**src/rtl/abus_arbiter.sv**
```systemverilog
// abus_arbiter: round-robin arbiter and handshake sequencer for the shared address bus; optional ACCESS timeout via ABUS_TIMEOUT_EN
module abus_arbiter #(
  parameter int NREQ    = 4,
  parameter int AW      = 16,
  parameter int TIMEOUT = 15
) (
  input  logic                 clk,
  input  logic                 reset,
  input  logic [NREQ-1:0]      req,
  input  logic [NREQ-1:0]      we,
  input  logic [NREQ*AW-1:0]   addr_in,
  input  logic                 mem_ready,
  output logic [NREQ-1:0]      grant,
  output logic [AW-1:0]        abus_out,
  output logic                 mem_req,
  output logic                 mem_we,
  output logic [NREQ-1:0]      done,
  output logic [NREQ-1:0]      err,
  output logic                 busy
);
  localparam int LW = $clog2(NREQ);
  typedef enum logic [1:0] {IDLE, ACCESS, DONE, ABORT} state_t;
  state_t r_state, w_next;
  logic [NREQ-1:0] r_grant, w_pick;
  logic [LW-1:0] r_win, r_last, w_pick_idx, w_idx;
  logic w_any, w_to;
`ifdef ABUS_TIMEOUT_EN
  localparam int CW = $clog2(TIMEOUT + 1);
  logic [CW-1:0] r_cnt;
  // ACCESS cycle counter; zero outside ACCESS so it is clear on every entry
  always_ff @(posedge clk)
    if (!reset) r_cnt <= '0;
    else r_cnt <= (r_state == ACCESS) ? r_cnt + 1'b1 : '0;
  assign w_to = (r_cnt == CW'(TIMEOUT - 1));
`else
  assign w_to = 1'b0;
`endif
  // round-robin pick: scan last+1, last+2, ... so the lowest offset wins
  always_comb begin
    w_pick_idx = r_last;
    w_any = 1'b0;
    w_idx = '0;
    for (int k = NREQ; k >= 1; k--) begin
      w_idx = LW'((int'(r_last) + k) % NREQ);
      if (req[w_idx]) begin
        w_pick_idx = w_idx;
        w_any = 1'b1;
      end
    end
    w_pick = NREQ'(1) << w_pick_idx;
  end
  // state register
  always_ff @(posedge clk)
    if (!reset) r_state <= IDLE;
    else r_state <= w_next;
  // next-state logic; mem_ready beats the timeout in the same cycle
  always_comb begin
    w_next = (r_state == IDLE)   ? (w_any ? ACCESS : IDLE) :
             (r_state == ACCESS) ? (mem_ready ? DONE : (w_to ? ABORT : ACCESS)) :
             IDLE;
  end
  // grant/winner capture and round-robin pointer; grant held until IDLE entry
  always_ff @(posedge clk)
    if (!reset) begin
      r_grant <= '0;
      r_win   <= '0;
      r_last  <= LW'(NREQ - 1);
    end else begin
      if (r_state == IDLE && w_any) begin
        r_grant <= w_pick;
        r_win   <= w_pick_idx;
      end else if (w_next == IDLE) r_grant <= '0;
      if (r_state == DONE || r_state == ABORT) r_last <= r_win;
    end
  // outputs: address/we mux on the registered grant, strobes from state
  always_comb begin
    abus_out = '0;
    for (int i = 0; i < NREQ; i++) abus_out = abus_out | (addr_in[i*AW +: AW] & {AW{r_grant[i]}});
    grant   = r_grant;
    mem_req = (r_state == ACCESS);
    mem_we  = mem_req & |(we & r_grant);
    done    = (r_state == DONE) ? r_grant : '0;
    busy    = (r_state != IDLE);
`ifdef ABUS_TIMEOUT_EN
    err     = (r_state == ABORT) ? r_grant : '0;
`else
    err     = '0;
`endif
  end
endmodule

```
**config.mk**
```make
export PLATFORM = ihp-sg13g2
export DESIGN_NAME = abus_arbiter
export DESIGN_NICKNAME = d
export VERILOG_FILES = /design/src/rtl/abus_arbiter.sv
export SDC_FILE = /design/constraint.sdc
export NUM_CORES = 1
export LEC_CHECK = 0
export BUFFER_PORTS_ARGS = -buffer_cell sg13g2_buf_2
export CAP_MARGIN = 40
export CORE_MARGIN = 18
export CORE_UTILIZATION = 30
export DETAILED_ROUTE_END_ITERATION = 7
export PLACE_DENSITY = 0.67
export SLEW_MARGIN = 15
export SYNTH_ARGS = -nofsm -noshare
export SYNTH_HDL_FRONTEND = slang
export SYNTH_SLANG_ARGS = --single-unit
```
**constraint.sdc**
```tcl
create_clock -name clk -period 2.1 [get_ports clk]
set_input_delay 0.21 -clock clk [delete_from_list [all_inputs] [get_ports clk]]
set_output_delay 0.21 -clock clk [all_outputs]
set_load 0.1 [all_outputs]
```
**ihp-sg13g2_excerpts/config.mk**
```make
# Some lines of ihp-sg13g2/config.mk
# A value set with ?= is a default, which the design's own settings replace.
export DONT_USE_CELLS += \
sg13g2_lgcp_1 \
sg13g2_sighold \
sg13g2_slgcp_1 \
sg13g2_dfrbp_2
export MIN_ROUTING_LAYER    ?= Metal2
export MAX_ROUTING_LAYER    ?= Metal5
```
**ihp-sg13g2_excerpts/tech.lef**
```lef
# Some lines of ihp-sg13g2/lef/sg13g2_tech.lef
LAYER Metal1
  TYPE ROUTING ;
  DIRECTION HORIZONTAL ;
  PITCH 0.42 ;
  WIDTH 0.16 ;
END Metal1
LAYER Metal2
  TYPE ROUTING ;
  DIRECTION VERTICAL ;
  PITCH 0.48 ;
  WIDTH 0.20 ;
END Metal2
LAYER Metal3
  TYPE ROUTING ;
  DIRECTION HORIZONTAL ;
  PITCH 0.42 ;
  WIDTH 0.20 ;
END Metal3
LAYER Metal4
  TYPE ROUTING ;
  DIRECTION VERTICAL ;
  PITCH 0.48 ;
  WIDTH 0.20 ;
END Metal4
LAYER Metal5
  TYPE ROUTING ;
  DIRECTION HORIZONTAL ;
  PITCH 0.42 ;
  WIDTH 0.20 ;
END Metal5
# Some lines of ihp-sg13g2/lef/sg13g2_stdcell.lef
SITE CoreSite
  CLASS CORE ;
  SIZE 0.48 BY 3.78 ;
END CoreSite
```
**ihp-sg13g2_excerpts/setRC.tcl**
```tcl
# Some lines of ihp-sg13g2/setRC.tcl
# Resistance in kohm and capacitance in pF, per um of wire. Final timing uses extracted values instead.
set_layer_rc -layer Metal2 -resistance 2.53519E-03 -capacitance 1.69121E-04
set_layer_rc -layer Metal3 -resistance 1.54329E-03 -capacitance 1.82832E-04
set_layer_rc -layer Metal4 -resistance 6.31424E-04 -capacitance 1.66454E-04
set_layer_rc -layer Metal5 -resistance 6.84051E-04 -capacitance 8.57431E-05
set_wire_rc -signal -resistance 2.07259E-03 -capacitance 1.73072E-04
set_wire_rc -clock -resistance 2.48603E-03 -capacitance 1.44812E-04
```
**ihp-sg13g2_excerpts/cells.lib**
```liberty
/* Excerpt of the cell library that the flow read, with its values unchanged. Cells: for some kinds
   of gate, the type with the most total area after synthesis of run 1. It also covers part of the
   worst setup path after synthesis of run 1. Some of that path's arcs have their delay table, in
   full. Where several tables fit an arc's edges, the slowest sets its delay; tables that set no
   delay on this path are left out. Other cells, attributes and tables are omitted. */
/* ihp-sg13g2/lib/sg13g2_stdcell_typ_1p20V_25C.lib */
library (sg13g2_stdcell_typ_1p20V_25C) {
  delay_model : table_lookup;
  capacitive_load_unit (1,pf);
  leakage_power_unit : "1pW";
  time_unit : "1ns";
  voltage_unit : "1V";
  input_threshold_pct_fall : 50;
  input_threshold_pct_rise : 50;
  nom_temperature : 25;
  nom_voltage : 1.2;
  output_threshold_pct_fall : 50;
  output_threshold_pct_rise : 50;
  slew_lower_threshold_pct_fall : 20;
  slew_lower_threshold_pct_rise : 20;
  slew_upper_threshold_pct_fall : 80;
  slew_upper_threshold_pct_rise : 80;
  operating_conditions (sg13g2_stdcell_typ_1p20V_25C) {
    process : 1;
    temperature : 25;
    voltage : 1.2;
  }
  lu_table_template (TIMING_DELAY_7x7ds1) {
    variable_1 : input_net_transition;
    variable_2 : total_output_net_capacitance;
  }
  cell (sg13g2_a22oi_1) {
    area : 10.8486;
    cell_leakage_power : 138.865;
    pin (Y) {
      direction : "output";
      function : "!((A1*A2)+(B1*B2))";
      timing () {
        related_pin : "A1";
        timing_sense : negative_unate;
        timing_type : combinational;
        when : "(A2 * B1)";
        cell_fall (TIMING_DELAY_7x7ds1) {
          index_1 ("0.0186, 0.0966, 0.174, 0.3294, 0.6408, 1.263, 2.5074");
          index_2 ("0.001, 0.0234, 0.039, 0.0648, 0.108, 0.18, 0.3");
          values ( \
            "0.0444888, 0.13967, 0.203851, 0.309468, 0.486088, 0.779738, 1.26916", \
            "0.0760862, 0.181709, 0.246306, 0.351995, 0.528418, 0.822452, 1.31172", \
            "0.0964667, 0.219119, 0.286968, 0.394017, 0.570446, 0.864198, 1.35382", \
            "0.125164, 0.278817, 0.357611, 0.473245, 0.653671, 0.947439, 1.43627", \
            "0.165257, 0.368365, 0.467166, 0.605635, 0.80794, 1.11461, 1.60538", \
            "0.218782, 0.495993, 0.626001, 0.805434, 1.05386, 1.40935, 1.93562", \
            "0.289321, 0.667657, 0.847273, 1.08691, 1.41549, 1.86299, 2.49097" \
          );
        }
      }
    }
    pin (A1) {
      direction : "input";
      capacitance : 0.00310361;
      rise_capacitance : 0.00308057;
      fall_capacitance : 0.00312665;
    }
    pin (A2) {
      direction : "input";
      capacitance : 0.00309569;
      rise_capacitance : 0.00314706;
      fall_capacitance : 0.00304433;
    }
    pin (B1) {
      direction : "input";
      capacitance : 0.00303787;
      rise_capacitance : 0.00317505;
      fall_capacitance : 0.0029007;
    }
    pin (B2) {
      direction : "input";
      capacitance : 0.00301539;
      rise_capacitance : 0.00307879;
      fall_capacitance : 0.002952;
    }
  }
  cell (sg13g2_buf_1) {
    area : 7.2576;
    pin (X) {
      direction : "output";
      function : "A";
      timing () {
        related_pin : "A";
        timing_sense : positive_unate;
        timing_type : combinational;
        cell_rise (TIMING_DELAY_7x7ds1) {
          index_1 ("0.0186, 0.0966, 0.174, 0.3294, 0.6408, 1.263, 2.5074");
          index_2 ("0.001, 0.0234, 0.039, 0.0648, 0.108, 0.18, 0.3");
          values ( \
            "0.0497009, 0.115315, 0.158891, 0.230819, 0.350969, 0.551218, 0.884669", \
            "0.0829743, 0.149228, 0.192875, 0.26469, 0.385024, 0.585176, 0.91895", \
            "0.103788, 0.170779, 0.214343, 0.286279, 0.406452, 0.606907, 0.940268", \
            "0.132908, 0.202704, 0.246186, 0.317797, 0.437829, 0.63809, 0.971759", \
            "0.172056, 0.249008, 0.292117, 0.363637, 0.483223, 0.683356, 1.01661", \
            "0.224761, 0.315172, 0.358203, 0.429152, 0.5489, 0.747993, 1.08054", \
            "0.295565, 0.406667, 0.45348, 0.525325, 0.64542, 0.845755, 1.1786" \
          );
        }
      }
    }
    pin (A) {
      direction : "input";
      capacitance : 0.00226339;
      rise_capacitance : 0.00229273;
      fall_capacitance : 0.00223405;
    }
  }
  cell (sg13g2_dfrbpq_1) {
    area : 48.9888;
    cell_leakage_power : 510.516;
    pin (Q) {
      direction : "output";
      function : "IQ";
      timing () {
        related_pin : "CLK";
        timing_sense : non_unate;
        timing_type : rising_edge;
        cell_rise (TIMING_DELAY_7x7ds1) {
          index_1 ("0.0186, 0.0966, 0.174, 0.3294, 0.6408, 1.263, 2.5074");
          index_2 ("0.001, 0.0234, 0.039, 0.0648, 0.108, 0.18, 0.3");
          values ( \
            "0.156312, 0.221556, 0.264872, 0.336742, 0.456284, 0.655461, 0.98727", \
            "0.193883, 0.259702, 0.303134, 0.374646, 0.494267, 0.693571, 1.02603", \
            "0.219552, 0.28525, 0.328671, 0.400172, 0.519756, 0.718981, 1.05283", \
            "0.258003, 0.323679, 0.367198, 0.438686, 0.558207, 0.75734, 1.0894", \
            "0.313349, 0.378983, 0.422406, 0.494019, 0.613563, 0.812697, 1.14462", \
            "0.389671, 0.455303, 0.498808, 0.570266, 0.689911, 0.889149, 1.22102", \
            "0.492522, 0.55849, 0.601935, 0.673454, 0.793027, 0.992345, 1.32417" \
          );
        }
      }
    }
    pin (CLK) {
      direction : "input";
      capacitance : 0.00276968;
      rise_capacitance : 0.00296935;
      fall_capacitance : 0.00253673;
    }
    pin (D) {
      direction : "input";
      capacitance : 0.00141962;
      rise_capacitance : 0.00140953;
      fall_capacitance : 0.00142972;
    }
    pin (RESET_B) {
      direction : "input";
      capacitance : 0.00508666;
      rise_capacitance : 0.00509659;
      fall_capacitance : 0.00507838;
    }
    ff (IQ,IQN) {
      clear : "RESET_B'";
      clocked_on : "CLK";
      next_state : "D";
    }
  }
  cell (sg13g2_nand2_1) {
    area : 7.2576;
    cell_leakage_power : 81.2456;
    pin (Y) {
      direction : "output";
      function : "!(A*B)";
    }
    pin (A) {
      direction : "input";
      capacitance : 0.00288593;
      rise_capacitance : 0.00292764;
      fall_capacitance : 0.00284422;
    }
    pin (B) {
      direction : "input";
      capacitance : 0.00297812;
      rise_capacitance : 0.00309603;
      fall_capacitance : 0.0028602;
    }
  }
}
```
# After elaboration in Yosys (flattened, before gate mapping)

Cells that the tools add are included.

Output and inout bits: 31
Logic and storage cells: 55
Bits of input ports: 75
Register bits: 10

Reductions and logical operators: 7
Order comparisons: 4
Add/subtract/negate cells: 4
Bitwise gates (word level): 9
Shifts and indexed selects: 1
Muxes and demuxes: 23
Equality and inequality tests: 3

Operators by type and width:

| cell                  | number |
|---|---|
| $and A16 B16 Y16      | 4 |
| $or A16 B16 Y16       | 3 |
| $mux W2               | 7 |
| $lt A2 B3 Y1 const B  | 4 |
| $mux W4               | 3 |
| $mux W1               | 9 |
| $bmux W1 S2           | 4 |
| $add A2 B1 Y2 const B | 2 |
| $add A2 B2 Y2 const B | 2 |
| $and A4 B4 Y4         | 1 |
| $eq A2 B2 Y1 const B  | 2 |
| $logic_not A2 Y1      | 2 |
| $reduce_bool A2 Y1    | 2 |
| $reduce_or A4 Y1      | 1 |
| $shl A1 B2 Y4 const A | 1 |
| $eq A2 B1 Y1 const B  | 1 |
| $and A1 B1 Y1         | 1 |
| $logic_and A1 B1 Y1   | 1 |
| $logic_or A1 B1 Y1    | 1 |

# Longest topological paths before layout

Gate-level depths: netlist of run 1.

Word-level depth: 12
Depth in mapped cells: 4
Depth with buffers taken out: 4

# Worst setup path before layout of run 1

OpenSTA, ideal clock, no wires.

Path kind: register to output
Start point: reg r_grant[1], in the netlist grant[1]
End point: out mem_we
Arrival time: 1.403 ns
Setup slack: 0.487 ns
Data required time: 1.890 ns
Stages on the path, launching flop included: 4
Path through: dfrbpq_1 > buf_1 > a22oi_1 > a21oi_1

Cells in the longest elaborated chain, start to end: 3

Ends and longest elaborated chain:

| what                   | RTL line | text |
|---|---|---|
| start, declared        | 24       | `logic [NREQ-1:0] r_grant, w_pick;` |
| start signal, assigned | 70       | `r_grant <= w_pick;` |
| $and A4 B4 Y4          | 81       | `mem_we = mem_req & \|(we & r_grant);` |
| $reduce_or A4 Y1       | 81       |  |
| $and A1 B1 Y1          | 81       |  |
| end, declared          | 16       | `output logic mem_we,` |

Every way passes these cells.

# Worst setup path after layout of run 1

Start point: reg r_grant[2], in the netlist grant[2]
End point: out abus_out[12]

Cells in the longest elaborated chain, start to end: 3

Ends and longest elaborated chain:

| what                          | RTL line | text |
|---|---|---|
| $and A16 B16 Y16              | 78       | `for (int i = 0; i < NREQ; i++) abus_out = abus_out \| (addr_in[i*AW +: AW] & {AW{r_grant[i]}});` |
| $or A16 B16 Y16 (2 in series) | 78       |  |
| end, declared                 | 14       | `output logic [AW-1:0] abus_out,` |

Every way passes these cells.

# Use of the excerpt's cells after synthesis of run 1

Cells by type:

| cell                          | number | area of all instances (um2) |
|---|---|---|
| dfrbpq_1                      | 10     | 489.9 |
| a22oi_1                       | 34     | 368.9 |
| nand2_1                       | 19     | 137.9 |
| buf_1                         | 8      | 58.1 |
| types not in the excerpt (19) | 58     | 535.2 |
| all cells                     | 129    | 1,589.9 |

# Cell delays on the worst setup path before layout of run 1

OpenSTA, ideal clock, no wires.

Path kind: register to output
Clock arrival at the launching flip-flop: 0.0000 ns

Arc by arc:

| cell     | pins   | transitions | slew at the input (ns) | fanout | load (pF) | arc delay (ns) | arrival at the output (ns) |
|---|---|---|---|---|---|---|---|
| dfrbpq_1 | CLK->Q | rise->rise  | 0.0000                 | 2      | 0.1023    | 0.4314         | 0.4314 |
| buf_1    | A->X   | rise->rise  | 0.4194                 | 10     | 0.0304    | 0.2355         | 0.6670 |
| a22oi_1  | A1->Y  | rise->fall  | 0.1347                 | 1      | 0.0030    | 0.0965         | 0.7635 |
| a21oi_1  | A1->Y  | fall->rise  | 0.0643                 | 1      | 0.1000    | 0.6400         | 1.4034 |

Arrival time: 1.4034 ns
Data required time: 1.8900 ns
Setup slack: 0.4866 ns

==> results of run 1 <==
==> final cells by class <==
| type | count | area [um^2] | area share |
|---|---|---|---|
| clock buffers | 3 | 43.55 | 0.01670 |
| inverters | 4 | 21.77 | 0.008351 |
| multi-input cells | 100 | 961.6 | 0.3688 |
| flip-flops and latches | 10 | 489.9 | 0.1879 |
| tie cells | 14 | 101.6 | 0.03897 |
| repair buffers | 111 | 988.8 | 0.3793 |
==> worst min-delay path: cells and delay by family <==
| kind | cells | cell delay (ns) |
|---|---|---|
| buf+inv | 2 | 0.10 |
| simple gates | 1 | 0.04 |
==> power by group through the flow <==
stage               Combinational, mW  Sequential (mW)  Clock, mW
floorplan                       0.249            0.295          0
global placement                0.364            0.281          0
detailed placement              0.363            0.281          0
CTS                             0.364            0.279     0.0943
global route                    0.383            0.280      0.100
finish                          0.365            0.279     0.0909
==> registers in the layout (all words and copies together), names as in the netlist <==
name and flops:
r_win 2, grant 4, r_state 2, r_last 2
==> through the flow <==
| step | power (mW) | cell area, um^2 | setup slack [ns] | std cells |
|---|---|---|---|---|
| 6_report | 0.7348 | 2607 | 0.7647 | 242 |
| 3_3_place_gp | 0.6450 | 2564 | 0.9454 | 239 |
| 3_5_place_dp | 0.6449 | 2564 | 0.9442 | 239 |
| 2_1_floorplan | 0.5438 | 1678 | 0.4865 | 141 |
| 5_1_grt | 0.7637 | 2607 | 0.6568 | 242 |
| 4_1_cts | 0.7374 | 2607 | 0.7552 | 242 |
==> path summary, 6_finish.rpt <==
| path | start | end | slack, ns | cells past startpoint |
|---|---|---|---|---|
| min | mem_ready | r_state[1] | 0.22 | 3 |
| max reg2reg | r_state[1] | grant[0] | 1.09 | 4 |
| min reg2reg | r_win[1] | r_win[1] | 0.31 | 2 |
| max | grant[2] | abus_out[12] | 0.76 | 5 |
==> kinds of logic after synthesis <==
group           Yosys count
other cells               2
flops                    10
buf+inv                  17
simple gates             52
compound gates           48
==> cell usage in the layout (no fill, tap or decap), types with 5 or more instances in the layout <==
cell        n
tiehi      10
buf_2     101
nand3_1     9
o21ai_1     8
nand2_1    19
nand2b_1    5
a22oi_1    34
dfrbpq_1   10
buf_1      10
==> per-layer routing <==
metal	up-vias	GRT usage	wire [um]
Metal5	-	0	0
Metal4	0	0	121
Metal3	20	0.1226	3173
Metal2	586	0.1354	2501
Metal1	693	-	-
==> metrics, run 1 <==
Int Pwr=0.4151 mW; final layout net count=319; Critical-path top delay cell=dfrbpq_1; Setup crit start kind=flip-flop; Yosys top cell area share=0.3081; routed wire length=5.796 mm; Fmax achieved=0.7489 GHz; gp weighted congestion=0.6181; clk root buf=buf_4; clk sinks=10; kind of critical path=flip-flop to primary output; Simple-Gate Fraction of Synth Area=0.2876; count of final setup violators=0; filler cell count=320; CTS tree=done; area of the mapped netlist=1591 um^2; Synth Flop Type=dfrbpq_1; I/O pins=106; Routed Antenna Nets=0; most used cell, CP=buf_1; WL/cell=23.95 um; Slew Limit Headroom=0.9094; ranking of synthesized cells by area=dfrbpq_1, a22oi_1, nand2_1; status=completed; Die ar.=11,840 um^2; CTS buffer count=3; Unique masters post-synth=23; CP Cell Sequence=buf_1, buf_1, a22oi_1, nand2_1, buf_2; die width=between 100 and 150 um; Final Util=0.5009; vias per cell=5.368; XOR/XNOR Fraction of Synth Area=0; pins over their fanout limit=0; mux cell area share after synthesis=0; Port Buffers=101; Compound-Gate Fraction of Synth Area=0.3164; Critical Path AT=1.13 ns; final worst path period need=1.335 ns; Critical Path Max Stage Delay=0.24 ns; wire length of the first global-routing pass=between 8 and 9 mm; ant diodes=0; Seq cells post-synth=10; required time worst endpoint=1.89 ns; post-CTS setup buffers=0; Sw Ratio=0.4348; syn_area_per_cell=about 12 um^2; first-iteration detailed-routing DRC count=103; clock-pin slew on the worst setup and hold paths=0.04 ns; hold_buf cts=0; Clock Skew=~0.0012 ns; RSZ-0062 raised after global routing=false; GR Overflow Total=0; row count=19; Slew Limit Fails=0; largest net degree at the start of global routing=9; maximum clock path buffer count=2; post-synth top area cell=dfrbpq_1; initial antenna violation count=0; CP delay by family, top=buffers and inverters; detailed placement HPWL=5.118 mm; Max-Cap Viols=0; leakage=approximately 180 nW; Slew @ Worst Pin=0.2272 ns; vias in the first global route=1,343; H-tree depth=1; Seq/Total Area, Yosys=0.3081; Synth Instances=129; Net Sw Power=0.3195 mW; setup_tns=0 ns; Core Area=5206 um^2; CP Buf/Inv Count=3; Clock Latency Late Sink=0.16 ns; tap cells=0; worst-path fanout max=8; DRC violations left=0; P&R area growth vs syn=63.85%; worst vdd ir=~2.9 mV; hold slack=0.2208 ns; Die Height=108.8 um; main combinational cell family by area after synthesis=compound AO/OA/AOI/OAI gates; synth cell count leaders=a22oi_1, nand2_1, dfrbpq_1, nand3_1; top-count cell post-synth=a22oi_1; Ys Warns=1; First-pass DRT Iterations=4; final worst-path cycle share=0.6359; worst hold path class=primary input to flip-flop; final-report hold violation count=0; CP Capture Type=primary output; clock power share=0.124; GRT Util Overall=0.06432; share of cells above drive strength 1=0.4380; pwr dens=281.8 nW/um^2; Comb power frac=0.497; initial core utilization=0.3057; CTS resizes=0; Vias=1,299; Seq pwr share=0.380
Note: power is estimated with default switching activity, not from simulation.
==> run 2, diff against run 1 <==
clock period = 1.4 ns   (was 2.1 ns; I/O delays follow)
==> metrics, run 2 (synthesized netlist as in run 1, its figures left out) <==
first-iteration detailed-routing DRC count=51 (-50%); wire length of the first global-routing pass=8.985 mm (+4.1%); Setup crit start kind=flip-flop; DRC violations left=0 (unchanged); CP endpoint=abus_out[1]; WL/cell=24.80 um (+3.5%); commonest non-fill, non-tap cell in the layout=buf_2; clk root buf=buf_4; count of final setup violators=0 (unchanged); kind of critical path=flip-flop to primary output; RSZ-0062 raised after global routing=false; R2R Path End=grant[3]; DRT Metal2 WL=2.940 mm (+18%); CTS resizes=0 (unchanged); tap cells=0 (unchanged); pre-CTS WS=0.4248 ns (-0.5194 ns); worst vdd ir=4.012 mV (+40%); Clock Latency Late Sink=0.16 ns (about the same); H-tree depth=1 (unchanged); die width=108.8 um (unchanged); Fmax achieved=roughly 0.87 GHz; maximum clock path buffer count=2 (unchanged); leakage=172.4 nW (-3.8%); Max-Cap Viols=0 (unchanged); reg2reg start=r_state[1]; GRT Util Overall=0.06673 (+0.002414); Slew Limit Headroom=0.9099 (about the same); CTS buffer count=3 (unchanged); Port Buffers=101 (unchanged); Die ar.=11,840 um^2 (unchanged); clock-pin slew on the worst setup and hold paths=0.04 ns (about the same); ant diodes=0 (unchanged); required time worst endpoint=1.26 ns (-0.63 ns); P&R area growth vs syn=66.70%; pins over their fanout limit=0 (unchanged); initial core utilization=0.3057 (unchanged); filler cell count=334 (+4.4%); First-pass DRT Iterations=4 (unchanged); vias per cell=5.329 (-0.72%); Critical Path Max Stage Delay=0.27 ns (+0.03 ns); CP Cell Sequence=buf_1, a22oi_1, nand2_2, buf_2; Slew @ Worst Pin=0.2260 ns (-0.001236 ns); setup_tns=0 ns (unchanged); Die Height=108.8 um (unchanged); R2R cell count=4 (unchanged); max FFs per register=4 (unchanged); status=completed; final worst path period need=1.144 ns; Critical Path AT=1.00 ns (-0.13 ns); post-route worst setup slack=0.2559 ns (-0.5088 ns); Slew Limit Fails=0 (unchanged); Routed Antenna Nets=0 (unchanged); final worst-path cycle share=0.8172; gp weighted congestion=0.5995 (-3.0%); CP Capture Type=primary output; worst reg2reg setup slack=0.48 ns (-0.61 ns); CTS tree=done; pwr dens=418.6 nW/um^2 (+49%); largest net degree at the start of global routing=9 (unchanged); detailed placement HPWL=5.326 mm (+4.1%); hold slack=0.1415 ns (-0.07927 ns); DP Area=2609 um^2 (+1.8%); Critical-path top delay cell=dfrbpq_1; final-report hold violation count=0 (unchanged); final layout net count=320 (+0.31%); worst hold path class=primary input to flip-flop; post-CTS setup buffers=0 (unchanged); most frequent cells in the layout=buf_2, a22oi_1, buf_1; vias in the first global route=1,314 (-2.2%); GR Overflow Total=0 (unchanged); row count=19 (unchanged); clk sinks=10 (unchanged); Core Area=5206 um^2 (unchanged); Design Area, Final=2653 um^2 (+1.7%); beginning of the critical path=grant[3]; routed wire length=6.026 mm (+4.0%); worst-path fanout max=8 (unchanged); Vias=1,295 (-0.31%); initial antenna violation count=0 (unchanged); WL Metal3=3.063 mm (-3.5%); hold_buf cts=0 (unchanged); I/O pins=106 (unchanged); Clock Skew=0.001908 ns (+0.0007033 ns); share of cells above drive strength 1=0.4774 (+0.03935); routed wl Metal4=22 um (-82%)
## run 2: cell types whose count changed in the layout (fill, tap and decap cells not counted)
cell,before,now
nand2_1,19,10
nand2_2,0,9
a21oi_1,4,3
a21oi_2,0,1
buf_1,10,11
## run 2: critical path: cells and delay by family, from the launching register on
kind / cells / cell delay, ns
buf+inv: 2 / 0.41
compound gates: 1 / 0.10
simple gates: 1 / 0.05
flops: 1 / 0.27
## run 2: area by class of cell
cell class	count	area, um^2	area share
Timing Repair Buffer	112	996.1	0.3755
Inverter	4	21.77	0.008208
Sequential cell	10	489.9	0.1847
Multi-Input combinational cell	100	999.7	0.3769
Clock buffer	3	43.55	0.01642
Tie cell	14	101.6	0.03830
## run 2: how the worst min path moves through the flow
stage                         start         end  slack [ns]  cells past startpoint
after CTS                 mem_ready  r_state[1]        0.14                      3
final                     mem_ready  r_state[1]        0.14                      3
after global routing      mem_ready  r_state[1]        0.15                      3
after global placement     r_win[1]    r_win[1]        0.30                      2
after detailed placement   r_win[1]    r_win[1]        0.30                      2
after floorplan           mem_ready  r_state[1]        0.24                      2
## run 2: stage by stage
step | util | instances | power [mW]
finish | 0.5096 | 243 | 1.110
floorplan | - | 141 | 0.8251
CTS | 0.5096 | 243 | 1.116
global placement | 0.5012 | 240 | 0.9787
detailed placement | 0.5012 | 240 | 0.9805
global route | 0.5096 | 243 | 1.156
## run 2: routing by layer
| layer | part of all wire | vias up | track usage |
|---|---|---|---|
| Metal4 | 0.0037 | 0 | 0 |
| Metal1 | - | 698 | - |
| Metal2 | 0.49 | 585 | 0.1479 |
| Metal5 | 0 | - | 0 |
| Metal3 | 0.51 | 12 | 0.1217 |
## run 2: power by group
group          switching (mW)  total, mW  internal [mW]
registers              0.0144      0.420          0.405
clock network          0.0547      0.133         0.0784
logic                   0.414      0.557          0.144
total                   0.483       1.11          0.627
